===== src/rtl/anita3_pkg.sv =====
// Shared types and constants for the ANITA-3 digitize/clear controller.
// Buffer indices are 2 bits wide, so exactly four hold buffers exist.
package anita3_pkg;

  localparam int BUF_IDX_W = 2;
  localparam int NBUF      = 4;

  typedef logic [BUF_IDX_W-1:0] buf_idx_t;

  typedef enum logic [2:0] {
    ST_IDLE,
    ST_LOAD,
    ST_REQ,
    ST_CLEAR,
    ST_HOLDOFF
  } state_e;

endpackage


===== src/rtl/anita3_idx_fifo.sv =====
// Four-entry FIFO of buffer indices holding digitize requests in arrival order.
// A simultaneous push and pop are both honoured.
module anita3_idx_fifo
  import anita3_pkg::*;
(
  input  logic       clk_i,
  input  logic       rst_i,
  input  logic       push_i,
  input  buf_idx_t   push_idx_i,
  input  logic       pop_i,
  output buf_idx_t   head_o,
  output logic [2:0] count_o,
  output logic       empty_o
);

  buf_idx_t            mem_q [NBUF];
  logic [BUF_IDX_W-1:0] wr_ptr_q, rd_ptr_q;
  logic [2:0]          count_q, count_d;
  logic                push_ok, pop_ok;

  assign push_ok = push_i && (count_q != 3'(NBUF));
  assign pop_ok  = pop_i  && (count_q != 3'd0);
  assign count_d = count_q + {2'b00, push_ok} - {2'b00, pop_ok};

  // NOTE: the storage array is deliberately not reset; validity is defined
  // by the pointers and count alone, which keeps the array a plain RAM.
  always_ff @(posedge clk_i) begin
    if (push_ok) mem_q[wr_ptr_q] <= push_idx_i;
  end

  // NOTE: sequential state uses non-blocking assignments so every register
  // samples pre-edge values regardless of statement order.
  always_ff @(posedge clk_i) begin
    if (rst_i) begin
      wr_ptr_q <= '0;
      rd_ptr_q <= '0;
      count_q  <= '0;
    end else begin
      if (push_ok) wr_ptr_q <= wr_ptr_q + 1'b1;
      if (pop_ok)  rd_ptr_q <= rd_ptr_q + 1'b1;
      count_q <= count_d;
    end
  end

  assign head_o  = mem_q[rd_ptr_q];
  assign count_o = count_q;
  assign empty_o = (count_q == 3'd0);

endmodule


===== src/rtl/anita3_digitize_clear_ctrl.sv =====
// Queues digitize requests, runs the readout request/done handshake per buffer
// and hands each buffer back to the manager with a one-cycle clear pulse.
module anita3_digitize_clear_ctrl
  import anita3_pkg::*;
#(
  parameter int TIMEOUT_CYCLES = 65535,
  parameter int HOLDOFF_CYCLES = 4
) (
  input  logic       clk250_i,
  input  logic       rst_i,
  input  logic       digitize_i,
  input  buf_idx_t   digitize_buffer_i,
  output logic       readout_req_o,
  output buf_idx_t   readout_buffer_o,
  input  logic       readout_done_i,
  output logic       clear_o,
  output buf_idx_t   clear_buffer_o,
  output logic       busy_o,
  output logic [2:0] pending_o,
  output logic [7:0] timeout_count_o,
  output logic       dup_err_o
);

  localparam int TO_W = (TIMEOUT_CYCLES > 2) ? $clog2(TIMEOUT_CYCLES) : 1;
  localparam int HO_W = (HOLDOFF_CYCLES > 1) ? $clog2(HOLDOFF_CYCLES) : 1;
  // The forced clear fires on the edge where the counter's next value reaches
  // TIMEOUT_CYCLES-1, so the request never stays up longer than TIMEOUT_CYCLES.
  localparam logic [TO_W-1:0] TO_LAST = TO_W'(TIMEOUT_CYCLES - 2);
  localparam logic [HO_W-1:0] HO_LAST = HO_W'(HOLDOFF_CYCLES - 1);

  state_e          state_q;
  logic            req_q, clear_q, dup_err_q;
  buf_idx_t        buf_q, clear_buf_q;
  logic [TO_W-1:0] to_cnt_q;
  logic [HO_W-1:0] hold_cnt_q;
  logic [7:0]      timeout_count_q;
  logic [NBUF-1:0] mask_q, mask_d;

  logic       accept, dup, pop, fifo_empty;
  buf_idx_t   fifo_head;
  logic [2:0] fifo_count;

  assign accept = digitize_i && !mask_q[digitize_buffer_i];
  assign dup    = digitize_i &&  mask_q[digitize_buffer_i];
  assign pop    = (state_q == ST_IDLE) && !fifo_empty;

  anita3_idx_fifo u_fifo (
    .clk_i      (clk250_i),
    .rst_i      (rst_i),
    .push_i     (accept),
    .push_idx_i (digitize_buffer_i),
    .pop_i      (pop),
    .head_o     (fifo_head),
    .count_o    (fifo_count),
    .empty_o    (fifo_empty)
  );

  // Mask clears at the end of the clear_o cycle, so a same-cycle digitize of
  // that buffer still compares against the set bit and counts as a duplicate.
  // NOTE: the default assignment first guarantees no latch is inferred.
  always_comb begin
    mask_d = mask_q;
    if (clear_q) mask_d[clear_buf_q] = 1'b0;
    if (accept)  mask_d[digitize_buffer_i] = 1'b1;
  end

  always_ff @(posedge clk250_i) begin
    if (rst_i) begin
      mask_q    <= '0;
      dup_err_q <= 1'b0;
    end else begin
      mask_q <= mask_d;
      if (dup) dup_err_q <= 1'b1;
    end
  end

  always_ff @(posedge clk250_i) begin
    if (rst_i) begin
      state_q         <= ST_IDLE;
      req_q           <= 1'b0;
      clear_q         <= 1'b0;
      buf_q           <= '0;
      clear_buf_q     <= '0;
      to_cnt_q        <= '0;
      hold_cnt_q      <= '0;
      timeout_count_q <= '0;
    end else begin
      clear_q <= 1'b0;
      case (state_q)
        ST_IDLE: begin
          if (!fifo_empty) begin
            buf_q   <= fifo_head;
            state_q <= ST_LOAD;
          end
        end
        ST_LOAD: begin
          req_q    <= 1'b1;
          to_cnt_q <= '0;
          state_q  <= ST_REQ;
        end
        ST_REQ: begin
          if (readout_done_i) begin
            req_q   <= 1'b0;
            state_q <= ST_CLEAR;
          end else if (to_cnt_q == TO_LAST) begin
            req_q   <= 1'b0;
            state_q <= ST_CLEAR;
            if (timeout_count_q != 8'hFF) timeout_count_q <= timeout_count_q + 8'd1;
          end else begin
            to_cnt_q <= to_cnt_q + 1'b1;
          end
        end
        ST_CLEAR: begin
          clear_q     <= 1'b1;
          clear_buf_q <= buf_q;
          hold_cnt_q  <= '0;
          state_q     <= (HOLDOFF_CYCLES == 0) ? ST_IDLE : ST_HOLDOFF;
        end
        ST_HOLDOFF: begin
          if (hold_cnt_q == HO_LAST) state_q <= ST_IDLE;
          else                       hold_cnt_q <= hold_cnt_q + 1'b1;
        end
        default: state_q <= ST_IDLE;
      endcase
    end
  end

  assign readout_req_o    = req_q;
  assign readout_buffer_o = buf_q;
  assign clear_o          = clear_q;
  assign clear_buffer_o   = clear_buf_q;
  assign busy_o           = !fifo_empty || (state_q != ST_IDLE);
  assign pending_o        = fifo_count;
  assign timeout_count_o  = timeout_count_q;
  assign dup_err_o        = dup_err_q;

endmodule


===== config.mk =====
export PLATFORM = ihp-sg13g2
export DESIGN_NAME = anita3_digitize_clear_ctrl
export DESIGN_NICKNAME = d
export VERILOG_FILES = /design/src/rtl/anita3_pkg.sv /design/src/rtl/anita3_idx_fifo.sv /design/src/rtl/anita3_digitize_clear_ctrl.sv
export SDC_FILE = /design/constraint.sdc
export NUM_CORES = 1
export LEC_CHECK = 0
export BUFFER_PORTS_ARGS = -buffer_cell sg13g2_buf_2
export CELL_PAD_IN_SITES_DETAIL_PLACEMENT = 0
export CELL_PAD_IN_SITES_GLOBAL_PLACEMENT = 2
export CORE_MARGIN = 24
export CORE_UTILIZATION = 40
export DETAILED_ROUTE_END_ITERATION = 10
export PLACE_DENSITY = 0.9
export RECOVER_POWER = 50
export SLEW_MARGIN = 0
export SYNTH_ARGS = -nofsm -noshare
export SYNTH_HDL_FRONTEND = slang
export SYNTH_SLANG_ARGS = --single-unit

===== constraint.sdc =====
create_clock -name clk250_i -period 1.3 [get_ports clk250_i]
set_input_delay 0.195 -clock clk250_i [delete_from_list [all_inputs] [get_ports clk250_i]]
set_output_delay 0.195 -clock clk250_i [all_outputs]
set_load 0.03 [all_outputs]

Yosys cells after proc, flatten, opt, wreduce, memory -nomap -nowiden

Memories as Yosys holds them, arrays and structs flattened. A register that Yosys moved wholly into a read port is not among the register bits.
Index checks and enable logic that the tools add are counted.

Add/subtract/negate cells: 7
$lt $le $gt $ge: 4
Equality and inequality tests: 14
Muxes and demuxes: 24
Bitwise operators: 5
Reduce and logical (&&, ||, !) cells: 22

Operators by type and width:

| cell                                                | number |
|---|---|
| two-way mux 16 bit                                  | 2 |
| one-hot mux 16 bit (2 select lines)                 | 1 |
| adder 16 x 1 -> 16 bit, second input constant       | 1 |
| == test 16 bit, second input constant               | 1 |
| one-hot mux 3 bit (5 select lines)                  | 1 |
| two-way mux 3 bit                                   | 4 |
| != test 2 bit, second input constant                | 5 |
| adder 8 x 1 -> 8 bit, second input constant         | 1 |
| two-way mux 1 bit                                   | 8 |
| two-way mux 4 bit                                   | 2 |
| != test 8 bit, second input constant                | 1 |
| logical AND 1 bit                                   | 7 |
| adder 2 x 1 -> 2 bit, second input constant         | 3 |
| == test 3 x 2 -> 1 bit, second input constant       | 2 |
| logical NOT 3 bit                                   | 2 |
| < comparator 2 x 3 -> 1 bit, second input constant  | 2 |
| != test 3 bit, second input constant                | 2 |
| AND reduction 2 bit                                 | 3 |
| AND reduction 3 bit                                 | 2 |
| nonzero test 3 bit                                  | 2 |
| bitwise AND 4 bit                                   | 1 |
| demux 1 bit (select 2 bit)                          | 2 |
| >= comparator 2 x 1 -> 1 bit, second input constant | 2 |
| NOT 4 bit                                           | 1 |
| 15 further kinds                                    | 18 |

Flip-flop bits (word level): 45
Memory bits (writable): 8
Input port bits: 6
Output and inout bits: 19
Memories: 1

Memory list:

| name         | depth | bits a word | rd ports | clocked after memory_dff | write ports | line                  | source |
|---|---|---|---|---|---|---|---|
| u_fifo.mem_q | 4     | 2           | 1        | 1                        | 1           | anita3_idx_fifo.sv:16 | `buf_idx_t mem_q [NBUF];` |

Longest topological paths before layout

Gate-level depths: netlist of run 1.

Depth in word-level cells: 9
Depth in mapped cells: 7
Mapped depth without buffers: 5

Modules after synthesis

A second synthesis of run 1 with hierarchy kept.

Cell total of the unflattened synthesis: 332
Area total of the unflattened synthesis: 5579.2 um^2

By module, submodules not included:

| module                     | instances | cells an instance | area an instance (um^2) |
|---|---|---|---|
| anita3_digitize_clear_ctrl | 1         | 259               | 4056.9 |
| anita3_idx_fifo            | 1         | 73                | 1522.3 |

Least setup slack after synthesis of run 1

No wires, ideal clock.

Path kind: in2reg
From: input digitize_buffer_i[0]
To: memory u_fifo.mem_q[1][0] in the netlist's numbering
Arrival: 1058 ps
Data required time: 1182 ps
Slack: 124 ps
Cell stages on the path: 7
Cell sequence: buf_16 mux2_1 or2_1 buf_4 a22oi_1 nand3_1 mux2_1

Word-level cells in the longest chain between the ends: 7

Ends and longest elaborated chain:

| element                                 | line                             | source |
|---|---|---|
| from (decl)                             | anita3_digitize_clear_ctrl.sv:12 | `input buf_idx_t digitize_buffer_i,` |
| binary-select mux 1 bit (select 2 bit)  | anita3_digitize_clear_ctrl.sv:43 | `assign accept = digitize_i && !mask_q[digitize_buffer_i];` |
| two-way mux 1 bit (not written as such) | anita3_digitize_clear_ctrl.sv:43 |  |
| logical NOT 1 bit                       | anita3_digitize_clear_ctrl.sv:43 |  |
| logical AND 1 bit                       | anita3_digitize_clear_ctrl.sv:43 |  |
| logical AND 1 bit                       | anita3_idx_fifo.sv:21            | `assign push_ok = push_i && (count_q != 3'(NBUF));` |
| two-way mux 1 bit                       | anita3_idx_fifo.sv:28            | `if (push_ok) mem_q[wr_ptr_q] <= push_idx_i;` |
| two-way mux 1 bit (not written as such) | anita3_idx_fifo.sv:28            |  |
| to (decl)                               | anita3_idx_fifo.sv:16            |  |

Several ways; a longest one is shown, not always the timed one. The select of a mux whose other input is x is not followed.

Worst setup path after layout of run 1

From: register to_cnt_q[8]
To: register timeout_count_q[6] (netlist: timeout_count_o[6])

Word-level cells in the longest chain between the ends: 2

Ends and longest elaborated chain:

| element                       | line                              | source |
|---|---|---|
| from (decl)                   | anita3_digitize_clear_ctrl.sv:34  | `logic [TO_W-1:0] to_cnt_q;` |
| from (signal assigned)        | anita3_digitize_clear_ctrl.sv:110 | `to_cnt_q <= to_cnt_q + 1'b1;` |
| == test 16 bit                | anita3_digitize_clear_ctrl.sv:105 | `end else if (to_cnt_q == TO_LAST) begin` |
| AND reduction 4 bit (no line) | n/a                               |  |
| to (signal assigned)          | anita3_digitize_clear_ctrl.sv:108 | `if (timeout_count_q != 8'hFF) timeout_count_q <= timeout_count_q + 8'd1;` |
| to (decl)                     | anita3_digitize_clear_ctrl.sv:36  | `logic [7:0] timeout_count_q;` |

Every way passes these cells.
A chain may end at the register's enable or synchronous reset.

==> metrics.md, run 1 <==
| Metric | Value |
|---|---|
| Residual overflow from global routing | 0 |
| Clock transition at the register clock pins on the worst setup and hold paths after CTS | about 0.05 ns |
| Share of the synthesized area in the top cell type | 49.5% |
| Slew margin rel. | slightly above 90% |
| Cell-internal power | between 3 and 4 mW |
| DIE HEIGHT | 165 um |
| Max Clk Rate | 836 MHz |
| Final TNS setup | 0 ns |
| Clock insertion delay at the later pin of the skew report | 0.23 ns |
| HPWL Detailed | 6990 um |
| Cell breakdown of the critical path | and4_1, and4_1, and4_2, nand2_1, a221oi_1 |
| Sequential cell area fraction in the yosys report | approximately 50% |
| Highest ir drop seen on vdd | 5.92 mV |
| Nets | 435 |
| Power density over the cells | about 660 mW/mm^2 |
| Instance count on the critical path | 5 |
| Count of cells resized by post-cts repair | 1 |
| Overall track demand over capacity in global routing | 4.89% |
| Antenna viol nets, final | 0 |
| Worst setup EP type | flop |
| Avg Cell Area, Syn | 16.5 um^2 |
| Post-DR wirelength/cell | roughly 21 um |
| Switch share | a little under a quarter |
| Synth cell count leaders | dfrbpq_1, nand2_1, nor2_1, a21oi_1, o21ai_1 |
| Status | complete, no violations |
| Vias per Instance | 5.75 |
| Clock buffers created by TritonCTS | 9 |
| Tap cells | 0 |
| R2r worst-path depth | 5 |
| Final critical path time including I/O delays and setup | 1.20 ns |
| Critical Path Max Stage Delay | 0.25 ns |
| Crit Path Category | reg2reg |
| Lkg Pwr | 450 nW |
| CTS sink cnt | 55 |
| Share of post-route cells with drive strength above 1 | 6.31% |
| Hold Violations, Final | 0 |
| Sum of routed wire length over all layers | 9100 um |
| Setup bufs post-CTS | 0 |
| Number of H-tree levels | 3 |
| Synthesized instance count | 330 |
| Max-cap check violation count | 0 |
| Cell repeated most along the worst path | and4_1 |
| Final period utilization | 92.0% |
| Final setup fails | 0 |
| Core Rows | 30 |
| Worst hold path class | in2reg |
| Critical-path maximum fanout | 6 |
| Count of final max-slew check failures | 0 |
| Via count of the routed design | 2,460 |
| Clock group share of total power | ~15% |
| Antenna Diode Count | 0 |
| Pin count of the biggest net entering global routing | 9 |
| Proportion of power drawn by combinational gates | 19.5% |
| Top Family by Delay on Critical Path | simple AND/OR/NAND/NOR gates |
| Buf+Inv Stages, Crit Path | 0 |
| Area of the mapped netlist | 0.00544 mm^2 |
| Total net switching power | 0.949 mW |
| Relative area change from synthesis to final layout | 14.0% |
| Measured slew at the worst slew-check pin | 0.233 ns |
| Starting utilization of the core area | 41.3% |
| Instance count along the most critical hold path | 3 |
| Startpoint Class | flop |
| DRC violation count after routing | 0 |
| Most frequently used cell type in the post-synthesis netlist | dfrbpq_1 |
| Root Driver | buf_4 |
| Number of port buffers | 24 |
| Number of distinct library cell variants in the gate-level netlist after synthesis | 33 |
| Tot Pwr | about 4 mW |
| Slowest stage cell, crit path | and4_2 |
| Die Wd | 165 um |
| Floorplan core area | 0.0132 mm^2 |
| Clock tree from TritonCTS | built |
| Flip-flop and latch count after synthesis | between 50 and 60 |
| Overall die area | 0.0271 mm^2 |
| Clk_skew | 0.00601 ns |
| Initial antenna violation count | 0 |
| Pins over their fanout limit | 0 |
| Global-route wire length before repair | 15,400 um |
| Number of primary I/O pins | 25 |
| Setup repair after global routing missed its margin | false |
| Largest area contributor in the synthesized netlist | dfrbpq_1 |
| Via count of the first global-routing pass | 2,579 |
| Routability congestion estimate from global placement | 0.460 |
| Iter 0 DRT Violations | 116 |
| Main synth FF type | dfrbpq_1 |
| DRT Pass-1 Iters | 4 |
| Maximum count of clock buffers along a single path | 2 |
| Data required time at the worst endpoint | 1.39 ns |
| Reg power frac | 65.6% |
| Area contributors post-synth | dfrbpq_1, a21oi_1, nand2_1 |
| # hold bufs at CTS | 0 |
| Yosys Warn Count | 1 |
| Data arrival time of the critical path | 1.28 ns |
==> worst register-to-register path, stage delays in order (launching register included) <==
cell and delay [ns]:
dfrbpq_1 0.23, and4_1 0.18, and4_1 0.18, and4_2 0.25
nand2_1 0.07, a221oi_1 0.14
==> cell families (layout without fill, tap and decap cells) <==
kind of cell    Yosys count  count (layout)  share of synthesized area, %
other cells               1              55                         0.133
compound gates           65              65                          11.5
mux                      17              17                          6.54
xor+xnor                  6               6                          1.60
flops                    55              55                          49.5
simple gates            157             157                          26.1
buf+inv                  29              73                          4.60
==> through the flow <==
stage          utilization [%]  area [um^2]  setup slack [ns]  hold slack, ns  cells
2_1_floorplan                -         5830             0.124           0.276    384
3_3_place_gp              46.2         6090            0.0743           0.278    418
3_5_place_dp              46.2         6090            0.0394           0.281    418
4_1_cts                   47.3         6230            0.0103           0.157    428
5_1_grt                   47.1         6210          0.000942           0.153    428
6_report                  47.1         6210             0.104           0.170    428
==> per-layer routing <==
metal,part of all wire (%),routed length (um),vias to the layer above,GRT usage [%]
Metal1,-,-,1346,-
Metal4,2.1,190,0,0
Metal5,0,0,-,0
Metal3,46,4190,31,8.02
Metal2,52,4720,1083,12.0
==> flip-flops by register name, indices dropped and copies added (netlist names) <==
signal and cells:
u_fifo.mem_q 8, clear_o 1, readout_req_o 1, to_cnt_q 16
u_fifo.rd_ptr_q 2, readout_buffer_o 2, dup_err_o 1, timeout_count_o 8
u_fifo.count_o 3, state_q 3, clear_buffer_o 2, mask_q 4
hold_cnt_q 2, u_fifo.wr_ptr_q 2
==> cells in the final DEF (no fill, tap or decap), types with 6 or more instances in the layout <==
cell type / count
nor2b_1: 6
tiehi: 55
inv_1: 10
a21oi_1: 32
buf_1: 44
nand2_1: 33
buf_2: 9
mux2_1: 11
and2_1: 6
or2_1: 8
nand3_1: 17
nor2_1: 32
and4_1: 8
dfrbpq_1: 55
buf_4: 9
nand2b_1: 7
o21ai_1: 23
nand4_1: 10
nor3_1: 13
==> path summary, 6_finish.rpt <==
path | from | endpoint | slack (ns)
max | to_cnt_q[8]$_SDFFE_PP0P_ | timeout_count_o[6]$_SDFFE_PP0P_ | 0.10
min reg2reg | dup_err_o$_SDFFE_PP0P_ | dup_err_o$_SDFFE_PP0P_ | 0.29
max reg2reg | to_cnt_q[8]$_SDFFE_PP0P_ | timeout_count_o[6]$_SDFFE_PP0P_ | 0.10
min | digitize_i | dup_err_o$_SDFFE_PP0P_ | 0.17
==> power by group through the flow <==
stage               Combinational, mW  Sequential, mW  Clock (mW)
finish                          0.799            2.69       0.613
global route                    0.902            2.71       0.707
CTS                             0.815            2.69       0.644
detailed placement              0.809            2.72           0
global placement                0.801            2.72           0
floorplan                       0.552            2.73           0
==> layout make-up <==
cell class              count  area (um^2)
clock buffers               9          131
tie cells                  55          399
inverters                   9         49.0
flip-flops and latches     55         2690
fillers                   813         6970
multi-input cells         245         2500
repair buffers             54          425
clock inverters             1         5.44
(Power assumes the default switching activity.)
==> run 2, diff against run 1 <==
Settings changed: CORE_UTILIZATION 40 to 41, CTS_BUF_LIST set to sg13g2_buf_4 sg13g2_buf_8, PLACE_DENSITY 0.9 to 0.91.
==> run 2 against run 1 <==
Net effect: first-iteration DRC count increased by 0.86%; critical path depth unchanged; hold slack improved by 0.0033 ns; die area decreased by 1.7%; routed wire length decreased by 1.5%; combinational power about the same; final area increased by 0.38%; critical endpoint is now to_cnt_q[11]$_SDFFE_PP0P_; register-to-register slack about the same; flip-flop and latch count unchanged; cell count increased by 0.70%.
==> metrics.md, run 2 (synthesis results as in run 1) <==
| Metric | Value |
|---|---|
| Wire length on Metal2 | 4900 um (was 4720 um) |
| Crit Path Category | reg2reg (unchanged) |
| Floorplan core area | 0.0126 mm^2 (was 0.0132 mm^2) |
| CTS sink cnt | 55 (unchanged) |
| Max-cap check violation count | 0 (unchanged) |
| Most flop-heavy register | to_cnt_q (unchanged) |
| Leading cell types in the layout, fill and taps excluded | dfrbpq_1, tiehi, buf_1 (unchanged) |
| Final period utilization | 91.3% (was 92.0%) |
| Data arrival time of the critical path | 1.31 ns (was 1.28 ns) |
| Antenna viol nets, final | 0 (unchanged) |
| Vias per Instance | 5.66 (was 5.75) |
| Finished layout cell area | 0.00623 mm^2 (was 0.00621 mm^2) |
| Highest ir drop seen on vdd | 11.5 mV (was 5.92 mV) |
| Number of H-tree levels | 3 (unchanged) |
| Buf+Inv Stages, Crit Path | 1 (was 0) |
| Instance count on the critical path | 5 (unchanged) |
| Worst hold path class | in2reg (unchanged) |
| Clk_skew | 0.00231 ns (was 0.00601 ns) |
| Setup repair after global routing missed its margin | false (unchanged) |
| Final TNS setup | 0 ns (unchanged) |
| Core Rows | 29 (was 30) |
| Metal4 routed WL | 44 um (was 190 um) |
| Via count of the routed design | 2,440 (was 2,460) |
| Global-route wire length before repair | 15,000 um (was 15,400 um) |
| Critical Path Max Stage Delay | 0.24 ns (was 0.25 ns) |
| Tot Pwr | 4.10 mW (about the same) |
| Setup bufs post-CTS | 0 (unchanged) |
| Slew margin rel. | 91.6% (was 90.7%) |
| Nets | 438 (was 435) |
| Cell repeated most along the worst path | and4_1 (unchanged) |
| # hold bufs at CTS | 0 (unchanged) |
| Critical-path maximum fanout | 6 (unchanged) |
| Top Family by Delay on Critical Path | simple AND/OR/NAND/NOR gates (unchanged) |
| DRC violation count after routing | 0 (unchanged) |
| Source of the critical timing path | to_cnt_q[2]$_SDFFE_PP0P_ (was to_cnt_q[8]$_SDFFE_PP0P_) |
| Pre-CTS setup slack | 0.0600 ns (was 0.0394 ns) |
| Residual overflow from global routing | 0 (unchanged) |
| Pins over their fanout limit | 0 (unchanged) |
| Starting utilization of the core area | 43.1% (was 41.3%) |
| Iter 0 DRT Violations | 117 (was 116) |
| Lkg Pwr | 416 nW (was 450 nW) |
| Measured slew at the worst slew-check pin | 0.210 ns (was 0.233 ns) |
| Number of primary I/O pins | 25 (unchanged) |
| Hold Violations, Final | 0 (unchanged) |
| Root Driver | buf_4 (unchanged) |
| Initial antenna violation count | 0 (unchanged) |
| Max Clk Rate | 842 MHz (was 836 MHz) |
| R2r worst-path depth | 5 (unchanged) |
| Share of post-route cells with drive strength above 1 | 6.50% (was 6.31%) |
| Routability congestion estimate from global placement | 0.506 (was 0.460) |
| Startpoint Class | flop (unchanged) |
| Power density over the cells | 658 mW/mm^2 (was 661 mW/mm^2) |
| Cell breakdown of the critical path | buf_1, and4_1, and4_1, nand3_1, mux2_1 (was and4_1, and4_1, and4_2, nand2_1, a221oi_1) |
| Post-DR wirelength/cell | 20.8 um (was 21.3 um) |
| Max FFs per register | 16 (unchanged) |
| Capture point of the worst reg-to-reg path | to_cnt_q[11]$_SDFFE_PP0P_ (was timeout_count_o[6]$_SDFFE_PP0P_) |
| Overall track demand over capacity in global routing | 4.84% (was 4.89%) |
| Worst setup EP type | flop (unchanged) |
| Clock buffers created by TritonCTS | 9 (unchanged) |
| Antenna Diode Count | 0 (unchanged) |
| Status | complete, no violations (unchanged) |
| Clock insertion delay at the later pin of the skew report | 0.23 ns (about the same) |
| Data required time at the worst endpoint | 1.42 ns (was 1.39 ns) |
| Min setup slack post-route | 0.113 ns (was 0.104 ns) |
| HPWL Detailed | 7030 um (was 6990 um) |
| Slowest stage cell, crit path | and4_1 (was and4_2) |
| Final setup fails | 0 (unchanged) |
| Crit path to | to_cnt_q[11]$_SDFFE_PP0P_ (was timeout_count_o[6]$_SDFFE_PP0P_) |
| Overall die area | 0.0266 mm^2 (was 0.0271 mm^2) |
| Count of final max-slew check failures | 0 (unchanged) |
| Clock tree from TritonCTS | built (unchanged) |
| Sum of routed wire length over all layers | 8960 um (was 9100 um) |
| Number of port buffers | 24 (unchanged) |
| Hold Slack | 0.173 ns (was 0.170 ns) |
| Final critical path time including I/O delays and setup | 1.19 ns (was 1.20 ns) |
| Register-to-Register Setup Slack | 0.11 ns (was 0.10 ns) |
| DRT Pass-1 Iters | 4 (unchanged) |
| Die Wd | 163 um (was 165 um) |
| Pin count of the biggest net entering global routing | 9 (unchanged) |
| Clock transition at the register clock pins on the worst setup and hold paths after CTS | 0.05 ns (about the same) |
| Routed wire length on Metal3 | 4010 um (was 4190 um) |
| Relative area change from synthesis to final layout | 14.5% (was 14.0%) |
| DIE HEIGHT | 163 um (was 165 um) |
| Origin of the critical flop-to-flop path | to_cnt_q[2]$_SDFFE_PP0P_ (was to_cnt_q[8]$_SDFFE_PP0P_) |
| Tap cells | 0 (unchanged) |
| Via count of the first global-routing pass | 2,506 (was 2,579) |
| Cell area after placement | 0.00611 mm^2 (was 0.00609 mm^2) |
| Maximum count of clock buffers along a single path | 2 (unchanged) |
[run 2: how the worst min path moves through the flow]
| stage | startpoint | endpoint | slack (ns) | cells after the start |
|---|---|---|---|---|
| after floorplan | to_cnt_q[7]$_SDFFE_PP0P_ | to_cnt_q[7]$_SDFFE_PP0P_ | 0.28 | 2 |
| after CTS | digitize_i | dup_err_o$_SDFFE_PP0P_ | 0.16 | 3 |
| final | digitize_i | dup_err_o$_SDFFE_PP0P_ | 0.17 | 3 |
| after global routing | digitize_i | dup_err_o$_SDFFE_PP0P_ | 0.17 | 3 |
| after global placement | dup_err_o$_SDFFE_PP0P_ | dup_err_o$_SDFFE_PP0P_ | 0.27 | 2 |
| after detailed placement | dup_err_o$_SDFFE_PP0P_ | dup_err_o$_SDFFE_PP0P_ | 0.28 | 2 |
[run 2: layout make-up]
class | count | area [um^2]
fillers | 771 | 6400
flip-flops and latches | 55 | 2690
multi-input cells | 245 | 2500
repair buffers | 57 | 448
tie cells | 55 | 399
clock buffers | 9 | 131
inverters | 9 | 49.0
clock inverters | 1 | 5.44
[run 2: per-stage QoR]
step,cells,util (%)
2_1_floorplan,384,-
3_3_place_gp,421,48.4
3_5_place_dp,421,48.4
4_1_cts,431,49.5
5_1_grt,431,49.3
6_report,431,49.3
[run 2: timing repair]
action,4_1_cts,5_1_grt
gates resized for setup,1,5
pin swaps,0,0
setup endpoints to repair,1,9
[run 2: tightest hold or removal path: cells and delay by family]
family                 cells  cell delay, ns
buffers and inverters      1            0.08
AOI/OAI and AO/OA          1            0.07
and+or+nand+nor            1            0.03
[run 2: routing by layer]
| metal | part of all wire, % | vias to the layer above | track usage, % |
|---|---|---|---|
| Metal1 | - | 1360 | - |
| Metal2 | 55 | 1064 | 11.9 |
| Metal3 | 45 | 16 | 7.88 |
| Metal4 | 0.49 | 0 | 0 |
| Metal5 | 0 | - | 0 |
[run 2: report_power, final]
group	internal (mW)	total, mW	switching (mW)
combinational	0.335	0.801	0.466
clock	0.258	0.615	0.356
sequential	2.56	2.69	0.121
total	3.16	4.10	0.944
==> run 3, diff against run 2 <==
--- a/config.mk
+++ b/config.mk
@@ -11,6 +11,6 @@
 export CORE_MARGIN = 24
-export CORE_UTILIZATION = 41
+export CORE_UTILIZATION = 40
 export CTS_BUF_LIST = sg13g2_buf_4 sg13g2_buf_8
 export DETAILED_ROUTE_END_ITERATION = 10
-export PLACE_DENSITY = 0.91
+export PLACE_DENSITY = 0.9
 export RECOVER_POWER = 50
--- a/constraint.sdc
+++ b/constraint.sdc
@@ -3,2 +3,2 @@
 set_output_delay 0.195 -clock clk250_i [all_outputs]
-set_load 0.03 [all_outputs]
+set_load 0.1 [all_outputs]
==> run 3 against run 2 <==
Net effect: hold slack got worse by 0.0043 ns; clock skew rose by 0.0030 ns; register-to-register slack got worse by 0.03 ns; non-clock buffer count rose by 8; worst setup slack got worse by 0.026 ns; sequential power barely moved; critical path type unchanged; core utilization fell by 1.2 points; maximum frequency fell by 2.2%; flip-flop and latch count did not move.
==> metrics.md, run 3 (synthesis results as in run 1) <==
| Metric | Value |
|---|---|
| Slew margin rel. | 83.0% (was 91.6%) |
| Number of H-tree levels | 3 (unchanged) |
| Final setup fails | 0 (unchanged) |
| Pre-CTS setup slack | 0.0613 ns (was 0.0600 ns) |
| Area taken by multi-input logic gates | 0.00252 mm^2 (was 0.00250 mm^2) |
| Clock buffers created by TritonCTS | 9 (unchanged) |
| CTS sink cnt | 55 (unchanged) |
| R2r worst-path depth | 5 (unchanged) |
| Instance count along the most critical hold path | 3 (unchanged) |
| Core Rows | 30 (was 29) |
| Max Clk Rate | 824 MHz (was 842 MHz) |
| HPWL Detailed | 7180 um (was 7030 um) |
| Crit Path Category | reg2reg (unchanged) |
| Highest ir drop seen on vdd | 7.96 mV (was 11.5 mV) |
| Final standard cell count with taps included and fillers excluded | 445 (was 431) |
| Via count of the routed design | 2,513 (was 2,440) |
| Final TNS setup | 0 ns (unchanged) |
| Data required time at the worst endpoint | 1.42 ns (about the same) |
| Hold Violations, Final | 0 (unchanged) |
| Nets | 446 (was 438) |
| Buf+Inv Stages, Crit Path | 1 (unchanged) |
| Die Wd | 165 um (was 163 um) |
| Tot Pwr | 4.39 mW (was 4.10 mW) |
| Hold path start | digitize_i (unchanged) |
| Hold Slack | 0.169 ns (was 0.173 ns) |
| Critical Path Max Stage Delay | 0.27 ns (was 0.24 ns) |
| Floorplan core area | 0.0132 mm^2 (was 0.0126 mm^2) |
| Wire length on Metal2 | 4830 um (was 4900 um) |
| Startpoint Class | flop (unchanged) |
| Clock transition at the register clock pins on the worst setup and hold paths after CTS | 0.05 ns (about the same) |
| Starting utilization of the core area | 41.3% (was 43.1%) |
| Lkg Pwr | 444 nW (was 416 nW) |
| Post-layout util | 48.2% (was 49.3%) |
| Iter 0 DRT Violations | 98 (was 117) |
| DRC violation count after routing | 0 (unchanged) |
| Pin count of the biggest net entering global routing | 9 (unchanged) |
| Number of port buffers | 24 (unchanged) |
| Most flop-heavy register | to_cnt_q (unchanged) |
| Max FFs per register | 16 (unchanged) |
| Final critical path time including I/O delays and setup | 1.21 ns (was 1.19 ns) |
| Initial antenna violation count | 0 (unchanged) |
| Top Family by Delay on Critical Path | simple AND/OR/NAND/NOR gates (unchanged) |
| Pins over their fanout limit | 0 (unchanged) |
| Final period utilization | 93.3% (was 91.3%) |
| Sequential standard cell area | 0.00271 mm^2 (was 0.00269 mm^2) |
| Worst hold path class | in2reg (unchanged) |
| Cell area after placement | 0.00616 mm^2 (was 0.00611 mm^2) |
| Fill count | 811 (was 771) |
| Metal4 routed WL | 199 um (was 44 um) |
| Clk_skew | 0.00531 ns (was 0.00231 ns) |
| Cell repeated most along the worst path | and4_1 (unchanged) |
| Critical-path maximum fanout | 6 (unchanged) |
| Finished layout cell area | 0.00634 mm^2 (was 0.00623 mm^2) |
| Worst setup EP type | flop (unchanged) |
| Vias per Instance | 5.65 (was 5.66) |
| Max-cap check violation count | 0 (unchanged) |
| DIE HEIGHT | 165 um (was 163 um) |
| Min setup slack post-route | 0.0866 ns (was 0.113 ns) |
| Antenna viol nets, final | 0 (unchanged) |
| Clock insertion delay at the later pin of the skew report | 0.24 ns (was 0.23 ns) |
| Cell breakdown of the critical path | and4_1, buf_1, and4_1, nand3_1, mux2_1 (was buf_1, and4_1, and4_1, nand3_1, mux2_1) |
| Post-DR wirelength/cell | 20.8 um (about the same) |
| Overall track demand over capacity in global routing | 5.03% (was 4.84%) |
| Power density over the cells | 692 mW/mm^2 (was 658 mW/mm^2) |
| Residual overflow from global routing | 0 (unchanged) |
| Cell total after placement | 428 (was 421) |
| Tap cells | 0 (unchanged) |
| Leading cell type in the layout, fill and taps excluded | buf_1 |
| Root Driver | buf_4 (unchanged) |
| Number of primary I/O pins | 25 (unchanged) |
| Clock tree from TritonCTS | built (unchanged) |
| Setup repair after global routing missed its margin | false (unchanged) |
| Slowest stage cell, crit path | and4_1 (unchanged) |
| Sum of routed wire length over all layers | 9280 um (was 8960 um) |
| Via count of the first global-routing pass | 2,676 (was 2,506) |
| Hold endpoint | dup_err_o$_SDFFE_PP0P_ (unchanged) |
| Count of final max-slew check failures | 0 (unchanged) |
| Capture point of the worst reg-to-reg path | to_cnt_q[11]$_SDFFE_PP0P_ (unchanged) |
| Global-route wire length before repair | 15,800 um (was 15,000 um) |
| Maximum count of clock buffers along a single path | 2 (unchanged) |
| Relative area change from synthesis to final layout | 16.6% (was 14.5%) |
| Leading cell types in the layout, fill and taps excluded | buf_1, tiehi, dfrbpq_1 (was dfrbpq_1, tiehi, buf_1) |
| Routability congestion estimate from global placement | 0.457 (was 0.506) |
| Data arrival time of the critical path | 1.34 ns (was 1.31 ns) |
| Routed wire length on Metal3 | 4250 um (was 4010 um) |
| Antenna Diode Count | 0 (unchanged) |
| Overall die area | 0.0271 mm^2 (was 0.0266 mm^2) |
| Share of post-route cells with drive strength above 1 | 8.31% (was 6.50%) |
| DRT Pass-1 Iters | 4 (unchanged) |
| Measured slew at the worst slew-check pin | 0.425 ns (was 0.210 ns) |
| Origin of the critical flop-to-flop path | to_cnt_q[5]$_SDFFE_PP0P_ (was to_cnt_q[2]$_SDFFE_PP0P_) |
| Register-to-Register Setup Slack | 0.09 ns (was 0.11 ns) |
| Status | complete, no violations (unchanged) |
run 3: worst reg2reg max path, stage by stage (launching register included):
cell and delay [ns]:
dfrbpq_1 0.23, and4_1 0.27, buf_1 0.14, and4_1 0.20, nand3_1 0.11, mux2_1 0.15
run 3: worst max-delay path by stage:
stage / start / end / slack [ns] / cells past startpoint
2_1_floorplan: timeout_count_o[4]$_SDFFE_PP0P_ / timeout_count_o[2]$_SDFFE_PP0P_ / 0.03 / 6
3_5_place_dp: readout_done_i / to_cnt_q[0]$_SDFFE_PP0P_ / 0.06 / 7
5_1_grt: to_cnt_q[5]$_SDFFE_PP0P_ / to_cnt_q[13]$_SDFFE_PP0P_ / 0.002 / 6
6_report: to_cnt_q[5]$_SDFFE_PP0P_ / to_cnt_q[11]$_SDFFE_PP0P_ / 0.09 / 5
4_1_cts: state_q[2]$_SDFFE_PP0P_ / busy_o / 0.05 / 5
3_3_place_gp: digitize_buffer_i[0] / u_fifo.mem_q[1][1]$_DFFE_PP_ / 0.07 / 6
run 3: power breakdown:
part | total, mW | switching, mW | internal [mW]
Sequential | 2.67 | 0.109 | 2.56
Clock | 0.648 | 0.375 | 0.272
Combinational | 1.07 | 0.688 | 0.382
Total | 4.39 | 1.17 | 3.22
run 3: layer usage:
metal | global-route usage (%) | part of all wire (%) | vias to the layer above
Metal1 | - | - | 1377
Metal2 | 12.6 | 52 | 1109
Metal3 | 8.07 | 46 | 27
Metal4 | 0 | 2.1 | 0
Metal5 | 0 | 0 | -
run 3: timing repair:
| item | in CTS | in global routing |
|---|---|---|
| gates resized for setup | 2 | 9 |
| setup buffers | 0 | 1 |
| cloned | 0 | 0 |
| hold buffers | 0 | 0 |
| pin swaps | 0 | 1 |
| endpoints found under the setup margin | 1 | 10 |
run 3: cell type report:
cell class | count | share of cell area [%]
clock buffers | 9 | 2.06
clock inverters | 7 | 0.601
inverters | 9 | 0.772
multi-input cells | 245 | 39.7
flip-flops and latches | 55 | 42.7
tie cells | 55 | 6.29
repair buffers | 65 | 7.89
